--- src/rtl/register_status_file.sv ---
`default_nettype none
// ============================================================================
// Module      : register_status_file
// Description : Architectural register file with per-register busy flag and
//               ROB tag (register status for a Tomasulo-style OoO core).
//               Zero-latency reads with commit bypass, issue marks a register
//               pending, commit retires it only when the tag still matches,
//               roll_back clears every pending mark.
// Revision    : 1.0 - initial release
// ============================================================================
module register_status_file (
    input  logic        clk_in,
    input  logic        rst_in,
    input  logic        rdy_in,
    input  logic        roll_back,
    input  logic        issue_valid,
    input  logic [4:0]  issue_rd,
    input  logic [4:0]  issue_entry,
    input  logic [4:0]  rs1_addr,
    input  logic [4:0]  rs2_addr,
    output logic [31:0] rs1_value,
    output logic [31:0] rs2_value,
    output logic        rs1_busy,
    output logic        rs2_busy,
    output logic [4:0]  rs1_tag,
    output logic [4:0]  rs2_tag,
    input  logic        rob_commit,
    input  logic [4:0]  rob_des_commit,
    input  logic [4:0]  rob_entry_commit,
    input  logic [31:0] rob_result_out
);

    localparam int NUM_REGS = 32;

    logic [31:0] value_q [NUM_REGS];
    logic [31:0] value_d [NUM_REGS];
    logic        busy_q  [NUM_REGS];
    logic        busy_d  [NUM_REGS];
    logic [4:0]  tag_q   [NUM_REGS];
    logic [4:0]  tag_d   [NUM_REGS];

    logic w_commit_hit;
    logic w_rs1_hit;
    logic w_rs2_hit;

    // A commit retires the pending mark only if the register still waits on
    // exactly that ROB entry; a later re-issue makes the commit stale.
    assign w_commit_hit = rob_commit && (rob_des_commit != 5'd0) &&
                          busy_q[rob_des_commit] &&
                          (tag_q[rob_des_commit] == rob_entry_commit);

    assign w_rs1_hit = w_commit_hit && (rs1_addr == rob_des_commit);
    assign w_rs2_hit = w_commit_hit && (rs2_addr == rob_des_commit);

    // Next-state: commit value write, matching-tag busy clear, then issue
    // (issue applied last so it wins over a same-register commit), roll_back
    // drops all pending marks and suppresses the issue.
    always_comb begin
        for (int i = 0; i < NUM_REGS; i++) begin
            value_d[i] = value_q[i];
            busy_d[i]  = busy_q[i];
            tag_d[i]   = tag_q[i];
        end
        if (rob_commit && (rob_des_commit != 5'd0)) begin
            value_d[rob_des_commit] = rob_result_out;
        end
        if (w_commit_hit) begin
            busy_d[rob_des_commit] = 1'b0;
        end
        if (roll_back) begin
            for (int i = 0; i < NUM_REGS; i++) begin
                busy_d[i] = 1'b0;
            end
        end else if (issue_valid && (issue_rd != 5'd0)) begin
            busy_d[issue_rd] = 1'b1;
            tag_d[issue_rd]  = issue_entry;
        end
    end

    // State register: asynchronous clear, updates only while not paused.
    always_ff @(posedge clk_in or negedge rst_in) begin
        if (!rst_in) begin
            for (int i = 0; i < NUM_REGS; i++) begin
                value_q[i] <= 32'd0;
                busy_q[i]  <= 1'b0;
                tag_q[i]   <= 5'd0;
            end
        end else if (rdy_in) begin
            for (int i = 0; i < NUM_REGS; i++) begin
                value_q[i] <= value_d[i];
                busy_q[i]  <= busy_d[i];
                tag_q[i]   <= tag_d[i];
            end
        end
    end

    // Source port 1: x0 tied off, otherwise stored state with commit bypass.
    always_comb begin
        rs1_value = 32'd0;
        rs1_busy  = 1'b0;
        rs1_tag   = 5'd0;
        if (rs1_addr != 5'd0) begin
            rs1_value = w_rs1_hit ? rob_result_out : value_q[rs1_addr];
            rs1_busy  = w_rs1_hit ? 1'b0 : busy_q[rs1_addr];
            rs1_tag   = tag_q[rs1_addr];
        end
    end

    // Source port 2: identical to port 1.
    always_comb begin
        rs2_value = 32'd0;
        rs2_busy  = 1'b0;
        rs2_tag   = 5'd0;
        if (rs2_addr != 5'd0) begin
            rs2_value = w_rs2_hit ? rob_result_out : value_q[rs2_addr];
            rs2_busy  = w_rs2_hit ? 1'b0 : busy_q[rs2_addr];
            rs2_tag   = tag_q[rs2_addr];
        end
    end

endmodule
`default_nettype wire

--- config.mk ---
export PLATFORM = asap7
export DESIGN_NAME = register_status_file
export DESIGN_NICKNAME = d
export VERILOG_FILES = /design/src/rtl/register_status_file.sv
export SDC_FILE = /design/constraint.sdc
export NUM_CORES = 2
export LEC_CHECK = 0
export BUFFER_PORTS_ARGS = -buffer_cell BUFx2_ASAP7_75t_R
export CAP_MARGIN = 25
export CORE_ASPECT_RATIO = 1.25
export CORE_MARGIN = 1.5
export CORE_UTILIZATION = 55
export CORNER = BC
export CTS_CLUSTER_DIAMETER = 40
export DETAILED_ROUTE_END_ITERATION = 10
export PLACE_DENSITY = 0.73
export SYNTH_ARGS = -nofsm -noshare
export SYNTH_HDL_FRONTEND = slang
export SYNTH_SLANG_ARGS = --single-unit
--- constraint.sdc ---
# times in ps, capacitances in fF
create_clock -name clk_in -period 330 [get_ports clk_in]
set_input_delay 0 -clock clk_in [delete_from_list [all_inputs] [get_ports clk_in]]
set_output_delay 0 -clock clk_in [all_outputs]
set_load 0.5 [all_outputs]
==> reports/qor.yml <==
status: "complete, but fails checks"
failed_checks: "setup timing"
setup_viol: 66
yosys_most_used_dff: "DFFASRHQNx1"
leakage_nw: 683
hold_viol_final: 0
hpwl_um: 24800
hold_class: "input pin to flip-flop"
fin_worst_skew_ps: 10.8
clockBufferDepth: 3
clk_latency_ps: 87
drive_gt1_frac: 0.236
rr_worst_depth: 13
dr.pass1.iters: 6
h-tree-depth: 2
required_ps: 330
avgRoutedWirePerCell_um: 3.48
p_per_area_nw_per_um2: 13700
maxCapViolations: 0
total_power_w: 0.0171
diodes: 0
regArea_um2: 447
ys_seq_area_frac: 0.391
vias: 96400
die_h_um: 53.9
max_slew.worst_pin.slew_ps: 224
port_buffers: 143
wl_m3_um: 18100
yosysWarnings: 1
cts_tree: "done"
grt_pass1_wl_um: 52700
synthArstFlopShare: 1.00
dp_cells: 10500
initial_utilization: 0.552
place_congestion: 0.651
cts.clk_slew.worst_paths_ps: 20
dp_slack_ps: 2.36
track_usage: 0.183
viasPerCell: 8.92
grt_pass1_vias: 81900
synth.avg_cell_area_um2: 0.125
multi_input_area_um2: 595
finalCritPeriodShare: 1.18
grt_start_max_net_pins: 83
syn_to_final_growth_pct: 9.56
synth_seq_cells: 1179
overflow: 0
totalWireLength_um: 37600
relSlewSlack: 0.300
maxSlewViolCount: 0
fin_crit_ps: 391
final_nets: 10400
m4_length_um: 7930
postRouteAntennaNets: 0
core_um2: 2070
crit_type: "flip-flop to output pin"
peakVddDrop_mv: 8.62
worst_setup_path_end_kind: "output pin"
fmax_ghz: 2.56
num-fill-cells: 11000
synthCells: 9129
crit_arrival_ps: 391
critPathLaunchType: "flip-flop"
numCtsBuffers: 60
min_path_cells: 8
synth.distinct_cells: 35
synth.cell_area_um2: 1140
rows: 188
fin_ws_ps: -60.9
wirelength_m2_um: 9990
cts_sinks: 1179
path_max_fanout: 10
ios: 144
dr.first_iter.drc_count: 3410
drc_errors: 0
rsz0062_at_grt: "true"
root_buffer: "BUFx16f"
final_cells: 10800
die_x_um: 43.7
dieArea_um2: 2360
## synthesized netlist by cell type, types with 6 or more instances
| master | n | area share |
|---|---|---|
| DFFASRHQNx1 | 1179 | 0.39 |
| AND4x1 | 23 | 0.0021 |
| BUFx2 | 891 | 0.057 |
| BUFx6f | 7 | 0.00089 |
| INVx1 | 734 | 0.028 |
| OA211x2 | 1089 | 0.11 |
| NAND2x1 | 1152 | 0.088 |
| OR5x1 | 6 | 0.00061 |
| AO21x1 | 1523 | 0.12 |
| OR4x1 | 9 | 0.00080 |
| OR2x2 | 38 | 0.0029 |
| BUFx3 | 16 | 0.0012 |
| OA21x2 | 169 | 0.015 |
| AND3x1 | 380 | 0.029 |
| AO221x1 | 47 | 0.0060 |
| AO33x2 | 18 | 0.0023 |
| AO21x2 | 20 | 0.0018 |
| OR3x1 | 488 | 0.037 |
| AND2x2 | 124 | 0.0095 |
| AO32x1 | 50 | 0.0051 |
| OAI21x1 | 58 | 0.0059 |
| BUFx4f | 6 | 0.00061 |
| NOR2x1 | 1073 | 0.082 |
| AO22x1 | 7 | 0.00080 |
## per-layer routing
layer | share of wire | vias to the layer above | global-route usage
M5 | 0.037 | 75 | 0.0403
M7 | 0.0022 | - | 0.00356
M6 | 0.0040 | 20 | 0.00454
M1 | - | 32200 | -
M3 | 0.48 | 10600 | 0.373
M4 | 0.21 | 1084 | 0.0900
M2 | 0.27 | 52500 | 0.394
## critical path, stage by stage, from the launching register on
cell         delay [ps]
DFFASRHQNx1          47
NOR2x1               12
AO21x1               16
AO32x1               23
OR5x1                37
OR3x1                27
BUFx3                16
AOI22x1              13
AND4x1               27
BUFx6f               17
NOR2x2               16
AO21x1               18
BUFx3                13
## kinds of logic (layout without fill, tap and decap cells)
logic type                after synthesis  after routing  synth area share
DFF                                  1179           1179             0.391
AOI/OAI and AO/OA                    2988           2988             0.266
buffers and inverters                1654           1689            0.0878
xor gates and xnor gates                7              7          0.000983
other                                   1           1179         0.0000383
and+or+nand+nor                      3300           3300             0.254
## report_power, final
group | switching (W) | leakage, nW | internal (W) | total [W]
Sequential | 0.00104 | 143 | 0.00605 | 0.00709
Combinational | 0.00246 | 508 | 0.00274 | 0.00520
Clock | 0.00202 | 32.5 | 0.00281 | 0.00483
## cell usage in the layout (no fill, tap or decap), types with 332 or more instances in the layout
master       Yosys  routed
TIEHIx1          1    1179
BUFx3           16     370
AND3x1         380     378
OA211x2       1089    1089
DFFASRHQNx1   1179    1179
NOR2x1        1073    1070
NAND2x1       1152    1152
AO21x1        1523    1521
OR3x1          488     488
BUFx2          891     332
INVx1          734     723
## registers in the layout (all words and copies together), names as in the netlist
name,count
busy_q,32
tag_q,155
value_q,992
## through the flow
step,utilization,hold slack [ps],area [um2],setup TNS (ps)
floorplan,-,-16.9,1190,0
global placement,0.580,30.9,1200,0
detailed placement,0.580,28.6,1200,0
CTS,0.605,0.188,1250,-4082
global route,0.605,8.99,1250,-3999
finish,0.605,11.2,1250,-3455
## timing repair
item | 4_1_cts | 5_1_grt
setup buffers | 9 | 9
pin swaps | 19 | 10
gates cloned | 2 | 1
hold buffers | 231 | 0
hold endpoints to repair | 1814 | 0
setup endpoints to repair | 66 | 66
gates resized for setup | 59 | 12
## worst paths after layout
| path | start | endpoint | slack, ps |
|---|---|---|---|
| max | tag_q[95]$_DFFE_PN0P_ | rs1_value[26] | -61 |
| min | rob_entry_commit[0] | busy_q[29]$_DFFE_PN0P_ | 11 |
| max reg2reg | tag_q[95]$_DFFE_PN0P_ | busy_q[17]$_DFFE_PN0P_ | 7 |
| min reg2reg | busy_q[7]$_DFFE_PN0P_ | busy_q[7]$_DFFE_PN0P_ | 49 |
| max in group asynchronous | rst_in | tag_q[18]$_DFFE_PN0P_ | 158 |
| min in group asynchronous | rst_in | value_q[288]$_DFFE_PN0P_ | 21 |
## cell type report
cell class                 instances  share of cell area
sequential                      1179               0.357
timing repair buffer             844              0.0629
clock buffer                      93              0.0246
multi-input combinational       6295               0.476
clock inverter                    18             0.00153
tie                             1179              0.0412
tap                              471              0.0110
inverter                         734              0.0259
No activity file was read; power rests on OpenSTA's default activity.
